$ cat config.mk
export PLATFORM = ihp-sg13g2
export DESIGN_NAME = mux2_arb
export DESIGN_NICKNAME = d
export VERILOG_FILES = /design/src/rtl/mux2_arb.sv
export SDC_FILE = /design/constraint.sdc
export NUM_CORES = 1
export LEC_CHECK = 0
export ABC_AREA = 0
export BUFFER_PORTS_ARGS = -buffer_cell sg13g2_buf_2
export CAP_MARGIN = 25
export CORE_AREA = 17 17 80 83
export DETAILED_ROUTE_END_ITERATION = 10
export DIE_AREA = 0 0 97 100
export PLACE_DENSITY = 0.5
export SKIP_CTS_REPAIR_TIMING = 1
export SLEW_MARGIN = 30
export SYNTH_ARGS = -nofsm -noshare
export SYNTH_HDL_FRONTEND = slang
export SYNTH_SLANG_ARGS = --single-unit
$ cat constraint.sdc
create_clock -name clk -period 0.8 [get_ports clk]
set_input_delay 0.08 -clock clk [delete_from_list [all_inputs] [get_ports clk]]
set_output_delay 0.08 -clock clk [all_outputs]
set_load 0.01 [all_outputs]
$ cat src/rtl/mux2_arb.sv
// ---------------------------------------------------------------------------
// mux2_arb -- two-channel valid/ready arbiter feeding a one-entry output
// register. Contention is resolved round robin against the last granted
// channel; channel 0 wins the first contention after reset.
//
// Parameters:
//   W           data width of every channel
// Ports:
//   clk         clock, all state updates on the rising edge
//   rst_n       asynchronous active-low reset
//   in0_*       channel 0 valid/ready/data
//   in1_*       channel 1 valid/ready/data
//   out_valid   output register holds a word
//   out_ready   downstream takes the word this cycle
//   out_data    registered payload
//   out_sel     channel the registered payload came from
//   gnt_cnt0/1  saturating per-channel load counters, only present when
//               the macro MUX2_ARB_GNT_CNT_EN is defined
// ---------------------------------------------------------------------------
module mux2_arb #(
    parameter int W = 8
) (
    input  logic         clk,
    input  logic         rst_n,
    input  logic         in0_valid,
    output logic         in0_ready,
    input  logic [W-1:0] in0_data,
    input  logic         in1_valid,
    output logic         in1_ready,
    input  logic [W-1:0] in1_data,
    output logic         out_valid,
    input  logic         out_ready,
    output logic [W-1:0] out_data,
    output logic         out_sel
`ifdef MUX2_ARB_GNT_CNT_EN
    ,
    output logic [7:0]   gnt_cnt0,
    output logic [7:0]   gnt_cnt1
`endif
);

    typedef enum logic {
        S_EMPTY = 1'b0,
        S_FULL  = 1'b1
    } state_t;

    state_t         state_q, state_d;
    logic [W-1:0]   out_data_q, out_data_d;
    logic           out_sel_q, out_sel_d;
    logic           last_gnt_q, last_gnt_d;
    logic           load;
    logic           gnt;

    // Load whenever the register is (or is about to become) free and
    // something is offered. On contention the channel other than the last
    // winner is granted; otherwise whichever channel is valid.
    always_comb begin
        load = ((state_q == S_EMPTY) || out_ready) && (in0_valid || in1_valid);
        gnt  = (in0_valid && in1_valid) ? ~last_gnt_q : in1_valid;
    end

    // State register
    always_ff @(posedge clk or negedge rst_n) begin
        if (!rst_n) begin
            state_q <= S_EMPTY;
        end else begin
            state_q <= state_d;
        end
    end

    // Next-state logic
    always_comb begin
        state_d = state_q;
        case (state_q)
            S_EMPTY: if (load)                state_d = S_FULL;
            S_FULL:  if (out_ready && !load) state_d = S_EMPTY;
            default:                          state_d = S_EMPTY;
        endcase
    end

    // Output logic. Readies are gated by rst_n so nothing is accepted while
    // reset is held, even though the registers already read EMPTY.
    always_comb begin
        out_valid = (state_q == S_FULL);
        in0_ready = rst_n && load && !gnt;
        in1_ready = rst_n && load && gnt;
    end

    // Datapath: payload, select and round-robin pointer change only on load
    always_comb begin
        out_data_d = out_data_q;
        out_sel_d  = out_sel_q;
        last_gnt_d = last_gnt_q;
        if (load) begin
            out_data_d = gnt ? in1_data : in0_data;
            out_sel_d  = gnt;
            last_gnt_d = gnt;
        end
    end

    always_ff @(posedge clk or negedge rst_n) begin
        if (!rst_n) begin
            out_data_q <= '0;
            out_sel_q  <= 1'b0;
            last_gnt_q <= 1'b1;
        end else begin
            out_data_q <= out_data_d;
            out_sel_q  <= out_sel_d;
            last_gnt_q <= last_gnt_d;
        end
    end

    assign out_data = out_data_q;
    assign out_sel  = out_sel_q;

`ifdef MUX2_ARB_GNT_CNT_EN
    logic [7:0] gnt_cnt0_q, gnt_cnt0_d;
    logic [7:0] gnt_cnt1_q, gnt_cnt1_d;

    // Per-channel load counters, saturating at all-ones
    always_comb begin
        gnt_cnt0_d = gnt_cnt0_q;
        gnt_cnt1_d = gnt_cnt1_q;
        if (load && !gnt && (gnt_cnt0_q != 8'hFF)) gnt_cnt0_d = gnt_cnt0_q + 8'd1;
        if (load && gnt  && (gnt_cnt1_q != 8'hFF)) gnt_cnt1_d = gnt_cnt1_q + 8'd1;
    end

    always_ff @(posedge clk or negedge rst_n) begin
        if (!rst_n) begin
            gnt_cnt0_q <= 8'd0;
            gnt_cnt1_q <= 8'd0;
        end else begin
            gnt_cnt0_q <= gnt_cnt0_d;
            gnt_cnt1_q <= gnt_cnt1_d;
        end
    end

    assign gnt_cnt0 = gnt_cnt0_q;
    assign gnt_cnt1 = gnt_cnt1_q;
`endif

endmodule

==> impl_metrics.yaml, run 1 <==
clocking:
  ctsHtreeMaxLevel: 1
  path_clk_slew_ns: 0.07
  cts_root_buf: "buf_2"
  cts_tree: "done"
  clock_latency_ns: 0.17
  cts_sinks: 11
  clockBufferDepth: 2
  numCtsBuffers: 3
critical_path:
  path_max_fanout: 5
  worst-endpoint-arrival_ns: 0.76
  r2r-start: "out_valid$_DFF_PN0_"
  reg2reg_depth: 5
  startpoint_type: "flip-flop"
  crit_required_ns: 0.72
  criticalPathCategory: "flip-flop to output pin"
  crit_start: "last_gnt_q$_DFFE_PN1P_"
  ff2ff_setup_slack_ns: 0.05
  crit_path_end_kind: "output pin"
  r2r_end: "out_data[4]$_DFFE_PN0P_"
sta:
  slew_violations: 0
  fmax_mhz: 1190
  drv_fanout: 0
  worst_slack_ns: -0.0379
  whs_ns: 0.0983
  finalSetupTns_ns: -0.0569
  finalCritPeriodShare: 1.05
  clock_skew_ns: 0.00930
  slew_headroom: 0.936
  period_needed_ns: 0.838
  grt_setup_unrepaired: "yes"
  hold_viol: 0
  worst_slew_pin_slew_ns: 0.161
  final-setup-viol-count: 2
detailed_routing:
  wire_per_inst_um: 25.1
  vias_per_cell: 5.63
  antenna_left: 0
  vias: 648
  dr.pass1.iters: 4
  drc: 0
  drt_first_iter_violations: 26
  wl_mm: 2.89
finish:
  final_layout_size_suffix_gt1_frac: 0.383
  final_cells: 115
  num_antenna_cells: 0
  syn_to_final_growth_pct: 32.3
  fin_nets: 137
placed_design:
  dp_hpwl_mm: 2.30
  port_buffers: 32
  placed_cells: 102
  gp_congestion: 0.512
floorplanning:
  fp.dieArea_mm2: 0.00970
  die_w_um: 97
  initial_core_util: 0.299
  nWellTaps: 0
  fp.dieH_um: 100
  ios: 33
  rows: 16
  core_mm2: 0.00377
power:
  p_clk_frac: 0.148
  switchingPower_mw: 0.277
  cellInternalPower_mw: 1.04
  power_frac_comb: 0.201
  totalPowerFinal_mw: 1.32
  leakage_nw: 146
  peakVddDrop_uv: 4940
  seq_power_share: 0.651
  swShare: 0.210
  power_density_mw_per_mm2: 884
hold_path:
  worst_hold_path.num_cells: 3
  hold_class: "input port to flip-flop"
  min_from: "in1_data[3]"
  holdPathEnd: "out_data[3]$_DFFE_PN0P_"
yosys:
  syn_inst: 64
  syn_area_mm2: 0.00113
  ys.warnings.count: 1
  syn_area_per_cell_um2: 17.6
  synthesis.nets: 85
  synth_cell_types: 18
  ys_ff_latch: 11
  yosysSeqAreaShare: 0.477
run:
  maxCapViolations: 0
global_routing:
  grt-ovfl-total: 0
  antenna_found_initial: 0
  grt_max_degree: 9
  grt_first_pass_wirelength_mm: 4.35
  grt_usage: 0.0433
  grt_pass1_vias: 687
outcome:
  outcome: "finished with violations"
  violations: "negative setup slack"
==> power groups by stage <==
| stage | registers, mW | logic [mW] | clock network [mW] |
|---|---|---|---|
| final | 0.860 | 0.265 | 0.195 |
| after CTS | 0.857 | 0.253 | 0.205 |
| after detailed placement | 0.871 | 0.251 | 0 |
| after floorplan | 0.883 | 0.124 | 0 |
| after global placement | 0.869 | 0.251 | 0 |
| after global routing | 0.864 | 0.294 | 0.234 |
==> sequential cells by signal, indices dropped and copies added, names as in the netlist <==
signal,cells
out_data,8
out_sel,1
out_valid,1
last_gnt_q,1
==> metal layers <==
metal / vias up / global-route usage / wire length, um
Metal5: - / 0 / 0
Metal1: 351 / - / -
Metal4: 0 / 0 / 38
Metal2: 286 / 0.120 / 1690
Metal3: 11 / 0.0619 / 1160
==> cells in the final DEF (no fill, tap or decap) <==
master and n:
o21ai_1 10, buf_4 1, nand2_1 2, nand3_1 9, buf_2 37, nor2b_1 1, nand2b_1 1, and3_1 1
dfrbpq_2 2, nor2_1 1, and2_1 1, dfrbpq_1 9, inv_1 2, nand4_1 16, nand2b_2 2, nor2_2 1
nand2_2 1, buf_1 18
==> kinds of logic (layout without fill, tap and decap cells) <==
kind of cell | after synthesis | after routing | synth area share
buf+inv | 7 | 58 | 0.116
simple gates | 36 | 36 | 0.326
compound gates | 10 | 10 | 0.0804
flops | 11 | 11 | 0.477
==> critical path: stages, from the launching register on <==
cell	delay [ns]
dfrbpq_2	0.21
nand2b_2	0.11
nand3_1	0.11
nor2_2	0.06
buf_2	0.09
==> area by class of cell <==
| cell class | instances | area [um2] |
|---|---|---|
| clock buffers | 3 | 27.2 |
| repair buffers | 53 | 454 |
| fillers | 259 | 2280 |
| flip-flops and latches | 11 | 543 |
| inverters | 1 | 5.44 |
| multi-input cells | 46 | 459 |
| clock inverters | 1 | 5.44 |
==> worst max-delay path by stage <==
stage / slack, ns / endpoint / cells after the start
2_1_floorplan: 0.13 / out_data[0]$_DFFE_PN0P_ / 4
3_3_place_gp: 0.06 / out_data[6]$_DFFE_PN0P_ / 6
3_5_place_dp: 0.03 / out_data[6]$_DFFE_PN0P_ / 5
4_1_cts: -0.13 / in1_ready / 4
5_1_grt: -0.12 / in1_ready / 4
6_report: -0.04 / in1_ready / 4
==> stage by stage <==
step / utilization / area (um2) / setup slack, ns
after global routing: 0.396 / 1490 / -0.115
after floorplan: - / 1130 / 0.128
after CTS: 0.375 / 1420 / -0.127
after global placement: 0.367 / 1380 / 0.0562
final: 0.396 / 1490 / -0.0379
after detailed placement: 0.367 / 1380 / 0.0260
==> cells in the mapped netlist, drive strengths merged <==
library cell / number / share of area
dfrbpq: 11 / 0.48
nand4: 16 / 0.15
nand2: 3 / 0.023
o21ai: 10 / 0.080
buf: 6 / 0.11
nand3: 9 / 0.072
and3: 1 / 0.011
nand2b: 3 / 0.034
and2: 1 / 0.0080
nor2: 2 / 0.016
nor2b: 1 / 0.0080
inv: 1 / 0.0048
Note: power is estimated with default switching activity, not from simulation.
==> run 2: changes to the inputs <==
--- a/config.mk
+++ b/config.mk
@@ -5,13 +5,13 @@
 export SDC_FILE = /design/constraint.sdc
 export NUM_CORES = 1
 export LEC_CHECK = 0
-export ABC_AREA = 0
+export ABC_AREA = 1
 export BUFFER_PORTS_ARGS = -buffer_cell sg13g2_buf_2
 export CAP_MARGIN = 25
 export CORE_AREA = 17 17 80 83
 export DETAILED_ROUTE_END_ITERATION = 10
 export DIE_AREA = 0 0 97 100
-export PLACE_DENSITY = 0.5
+export PLACE_DENSITY = 0.47
 export SKIP_CTS_REPAIR_TIMING = 1
 export SLEW_MARGIN = 30
 export SYNTH_ARGS = -nofsm -noshare
==> run 2 against run 1 <==
- the flow still finishes with violations (negative setup slack)
- utilization is 0.96 points higher
- clock-buffer cell count stayed put
- total power is 3.4% higher
- global-route usage is 0.20 points lower
- first-iteration DRC count is 38% higher
- non-clock buffer count is 4 lower
- clock power is 9% higher
- fmax is 1.6% lower
- combinational power is 11% higher
- critical endpoint is now in0_ready
==> impl_metrics.yaml, run 2 <==
outcome:
  outcome: "finished with violations"
  violations: "negative setup slack"
sta:
  hold_viol: 0
  finalSetupTns_ns: -0.0947
  slew_headroom: 0.953
  worst_slack_ns: -0.0519
  worst_slew_pin_slew_ns: 0.117
  clock_skew_ns: 0.00588
  grt_setup_unrepaired: "yes"
  slew_violations: 0
  fmax_mhz: 1170
  period_needed_ns: 0.852
  final-setup-viol-count: 2
  finalCritPeriodShare: 1.06
  drv_fanout: 0
hold_path:
  holdPathEnd: "out_data[2]$_DFFE_PN0P_"
  hold_class: "input port to flip-flop"
  min_from: "in0_data[2]"
  worst_hold_path.num_cells: 3
detailed_routing:
  wl_mm: 2.78
  wire_per_inst_um: 24.0
  dr.pass1.iters: 4
  vias_per_cell: 4.96
  metal4_length_um: 15
  vias: 575
  drt-metal2-wl_mm: 1.57
  wl_metal3_mm: 1.20
  drc: 0
  antenna_left: 0
  drt_first_iter_violations: 36
power:
  leakage_nw: 144
  seq_power_share: 0.628
  p_clk_frac: 0.156
  power_density_mw_per_mm2: 892
  swShare: 0.221
  switchingPower_mw: 0.301
  totalPowerFinal_mw: 1.36
  power_frac_comb: 0.216
  cellInternalPower_mw: 1.06
  peakVddDrop_uv: 5260
critical_path:
  r2r_end: "out_data[0]$_DFFE_PN0P_"
  criticalPathCategory: "flip-flop to output pin"
  worst-endpoint-arrival_ns: 0.77
  crit_path_end_kind: "output pin"
  ff2ff_setup_slack_ns: 0
  path_max_fanout: 4
  r2r-start: "out_valid$_DFF_PN0_"
  crit_required_ns: 0.72
  reg2reg_depth: 7
  startpoint_type: "flip-flop"
yosys:
  synth_top_area_frac: 0.530
  synth_common_cells: "nand3_1 (24), dfrbpq_1 (11), nand2_1 (10), inv_1 (4), nor2_2 (4)"
  yosys.area.top_type: "dfrbpq_1"
  synth.most_common_cell: "nand3_1"
  synth-simple-area-share: 0.368
  synth_cell_types: 12
  synth-xor-area-share: 0
  syn_area_mm2: 0.00102
  ys_ff_latch: 11
  synthMuxAreaShare: 0
  ys.warnings.count: 1
  ys.flop_type: "dfrbpq_1"
  yosysSeqAreaShare: 0.530
  synthesis.nets: 85
  synth_comb_area_leader: "simple AND/OR/NAND/NOR gates"
  ys_top_cells_by_area: "dfrbpq_1 (53%), nand3_1 (21%), nand2_1 (7.1%)"
  syn_area_per_cell_um2: 15.9
  syn_inst: 64
  synth-compound-area-share: 0.0321
finish:
  syn_to_final_growth_pct: 50.5
  fin_nets: 138
  largest_reg_flops: 8
  layout_commonest_cell: "buf_2"
  final_cell_mix: "buf_2 (41), nand3_1 (24), dfrbpq_1 (10), nand2_1 (9), buf_1 (7)"
  final_layout_size_suffix_gt1_frac: 0.517
  num_antenna_cells: 0
  final_core_util: 0.405
  final_cells: 116
global_routing:
  grt_max_degree: 9
  antenna_found_initial: 0
  grt_usage: 0.0413
  grt-ovfl-total: 0
  grt_pass1_vias: 632
  grt_first_pass_wirelength_mm: 4.12
clocking:
  clockBufferDepth: 2
  cts_tree: "done"
  cts_sinks: 11
  ctsHtreeMaxLevel: 1
  numCtsBuffers: 3
  path_clk_slew_ns: 0.08
  clock_latency_ns: 0.18
  cts_root_buf: "buf_2"
floorplanning:
  nWellTaps: 0
  initial_core_util: 0.269
  core_mm2: 0.00377
  die_w_um: 97
  fp.dieArea_mm2: 0.00970
  fp.dieH_um: 100
  rows: 16
  ios: 33
run:
  maxCapViolations: 0
placed_design:
  dp_hpwl_mm: 2.23
  port_buffers: 32
  placed_cells: 103
  gp_congestion: 0.454
[run 2: cell types whose count changed after synthesis, moves of 2 or more]
cell,change
inv_2,+2
nand2_2,+2
inv_1,+3
o21ai_1,-8
nand2b_2,-2
nor2_2,+3
nand2_1,+8
nand4_1,-16
nand3_1,+15
buf_2,-2
[run 2: metrics by stage]
stage          cell area (um2)  setup slack, ns  hold WS (ns)
5_1_grt                   1530           -0.126        0.0701
2_1_floorplan             1020            0.132         0.177
3_3_place_gp              1350           0.0428         0.275
6_report                  1530          -0.0519        0.0816
3_5_place_dp              1350           0.0144         0.277
4_1_cts                   1380           -0.131        0.0831
[run 2: layout make-up]
| cell class | count | area (um2) |
|---|---|---|
| multi-input cells | 45 | 414 |
| flip-flops and latches | 11 | 541 |
| fillers | 277 | 2240 |
| inverters | 7 | 52.6 |
| repair buffers | 49 | 490 |
| clock inverters | 1 | 5.44 |
| clock buffers | 3 | 27.2 |
[run 2: worst max-delay path by stage]
stage,startpoint,to,slack [ns],depth (start not counted)
after detailed placement,out_valid$_DFF_PN0_,out_data[0]$_DFFE_PN0P_,0.01,6
after floorplan,out_valid$_DFF_PN0_,out_data[0]$_DFFE_PN0P_,0.13,6
after global placement,out_valid$_DFF_PN0_,out_data[4]$_DFFE_PN0P_,0.04,6
after CTS,out_valid$_DFF_PN0_,in1_ready,-0.13,7
final,out_valid$_DFF_PN0_,in0_ready,-0.05,6
after global routing,out_valid$_DFF_PN0_,in0_ready,-0.13,6
[run 2: power by group through the flow]
stage | registers, mW | clock network, mW | logic [mW]
CTS | 0.856 | 0.215 | 0.252
global route | 0.861 | 0.247 | 0.328
finish | 0.857 | 0.212 | 0.295
global placement | 0.870 | 0 | 0.250
floorplan | 0.881 | 0 | 0.0994
detailed placement | 0.870 | 0 | 0.251
[run 2: cell families (layout without fill, tap and decap cells)]
kind of cell    Yosys count  in the layout
compound gates            3              3
buf+inv                   8             60
flops                    11             11
simple gates             42             42
[run 2: worst max-delay path: stages, from the launching register on]
cell and delay (ns):
dfrbpq_2 0.21, inv_4 0.02, nor2_2 0.04, nor2_2 0.11, nand2_2 0.08, nor2_2 0.05, buf_2 0.08
[run 2: routing by layer]
| layer | track usage | up-vias | part of all wire |
|---|---|---|---|
| Metal5 | 0 | - | 0 |
| Metal4 | 0 | 0 | 0.0054 |
| Metal3 | 0.0653 | 4 | 0.43 |
| Metal2 | 0.106 | 245 | 0.56 |
| Metal1 | - | 326 | - |
==> run 3: changes to the inputs <==
--- a/config.mk
+++ b/config.mk
@@ -7,8 +7,9 @@
 export LEC_CHECK = 0
 export ABC_AREA = 1
 export BUFFER_PORTS_ARGS = -buffer_cell sg13g2_buf_2
-export CAP_MARGIN = 25
+export CAP_MARGIN = 20
 export CORE_AREA = 17 17 80 83
+export CTS_BUF_LIST = sg13g2_buf_8
 export DETAILED_ROUTE_END_ITERATION = 10
 export DIE_AREA = 0 0 97 100
 export PLACE_DENSITY = 0.47
==> run 3 against run 2 <==
- combinational power shrank 10%
- largest power group unchanged
- the flow now finishes without violations
- hold slack better by 0.064 ns
- sequential share of layout area rose by 0.77 points
- clock skew shrank 0.0049 ns
- highest routed layer unchanged
==> impl_metrics.yaml, run 3 (synthesis gave the netlist of run 2 again) <==
outcome:
  outcome: "finished, final reports clean"
detailed_routing:
  vias_per_cell: 5.12
  antenna_left: 0
  dr.pass1.iters: 4
  wl_mm: 2.73
  wire_per_inst_um: 24.1
  vias: 578
  drt_first_iter_violations: 32
  drc: 0
critical_path:
  path_delay_family: "simple AND/OR/NAND/NOR gates"
  crit_path_end_kind: "output pin"
  crit_required_ns: 0.72
  critPathSlowestCell: "dfrbpq_2"
  slowest_delay_ns: 0.19
  path_buf_inv: 2
  cp_cell_sequence: "inv_4 > nor2_2 > nor2_2 > nand2_2 > nor2_2 > buf_2"
  criticalPathCategory: "flip-flop to output pin"
  worst-endpoint-arrival_ns: 0.72
  path_max_fanout: 6
  startpoint_type: "flip-flop"
  timing.critical_path.mode_cell: "nor2_2"
clocking:
  cts_root_buf: "buf_8"
  clockBufferDepth: 2
  clock_latency_ns: 0.13
  ctsHtreeMaxLevel: 1
  cts_sinks: 11
  path_clk_slew_ns: 0.03
  numCtsBuffers: 3
  cts_tree: "done"
global_routing:
  grt-ovfl-total: 0
  antenna_found_initial: 0
  grt_pass1_vias: 633
  grt_usage: 0.0407
  grt_first_pass_wirelength_mm: 4.08
  grt_max_degree: 9
finish:
  num_antenna_cells: 0
  ff_latch_area_um2: 541
  largest_reg_flops: 8
  final.fill_count: 273
  multi_input_area_um2: 410
  final_cell_mix: "buf_2 (38), nand3_1 (24), nand2_1 (10), dfrbpq_1 (10), buf_1 (7)"
  final_layout_size_suffix_gt1_frac: 0.487
  syn_to_final_growth_pct: 47.3
  layout_commonest_cell: "buf_2"
  final_area_mm2: 0.00150
  fin_nets: 135
floorplanning:
  nWellTaps: 0
  initial_core_util: 0.269
  fp.dieH_um: 100
  die_w_um: 97
  ios: 33
  rows: 16
  core_mm2: 0.00377
  fp.dieArea_mm2: 0.00970
sta:
  final-setup-viol-count: 0
  fmax_mhz: 1260
  grt_setup_unrepaired: "yes"
  finalSetupTns_ns: 0
  hold_viol: 0
  period_needed_ns: 0.796
  worst_slew_pin_slew_ns: 0.125
  slew_violations: 0
  whs_ns: 0.145
  finalCritPeriodShare: 0.995
  slew_headroom: 0.950
  clock_skew_ns: 0.000998
  drv_fanout: 0
placed_design:
  placed_cell_area_mm2: 0.00135
  dp_hpwl_mm: 2.23
  port_buffers: 32
  gp_congestion: 0.454
power:
  power_density_mw_per_mm2: 1040
  leakage_nw: 146
  totalPowerFinal_mw: 1.56
  peakVddDrop_uv: 8980
hold_path:
  hold_class: "input port to flip-flop"
run:
  maxCapViolations: 0
==> run 3: changes by cell type in the layout (fill, tap and decap cells not counted), sizes merged <==
| cell | previous run | this run |
|---|---|---|
| buf | 52 | 49 |
==> run 3: path summary, 6_finish.rpt <==
kind | start | endpoint | slack [ns] | cells after the start
worst max-delay path | out_valid$_DFF_PN0_ | in0_ready | 0.004 | 6
worst min-delay path | in0_data[2] | out_data[2]$_DFFE_PN0P_ | 0.15 | 3
worst max register to register | out_valid$_DFF_PN0_ | out_data[0]$_DFFE_PN0P_ | 0.02 | 7
worst min register to register | out_sel$_DFFE_PN0P_ | out_sel$_DFFE_PN0P_ | 0.30 | 2
max in group asynchronous | rst_n | out_data[1]$_DFFE_PN0P_ | 0.42 | 2
min in group asynchronous | rst_n | out_valid$_DFF_PN0_ | 0.21 | 1
==> run 3: where the power goes <==
| part | switching [mW] | internal, mW |
|---|---|---|
| Sequential | 0.0262 | 0.839 |
| Clock | 0.149 | 0.280 |
| Combinational | 0.135 | 0.130 |
| Total | 0.310 | 1.25 |
==> run 3: area by class of cell <==
type                       count  area share
multi-input combinational     45       0.274
timing repair buffer          46       0.280
clock buffer                   3      0.0473
sequential                    11       0.361
inverter                       7      0.0339
clock inverter                 1     0.00364
==> run 3: tightest hold or removal path, cell delays in order <==
cell	delay, ns
buf_2	0.06
nand3_1	0.04
nand3_1	0.06
==> run 3: metrics by stage <==
step,utilization,setup slack (ns),cells
global route,0.397,-0.0447,113
floorplan,-,0.132,64
CTS,0.377,-0.0587,107
global placement,0.357,0.0428,103
finish,0.397,0.00385,113
detailed placement,0.357,0.0144,103
==> run 3: metal layers <==
| layer | vias to the layer above | routed length, um | global-route usage | share of wire |
|---|---|---|---|---|
| Metal1 | 323 | - | - | - |
| Metal2 | 253 | 1500 | 0.104 | 0.55 |
| Metal3 | 2 | 1210 | 0.0642 | 0.44 |
| Metal4 | 0 | 18 | 0 | 0.0066 |
| Metal5 | - | 0 | 0 | 0 |
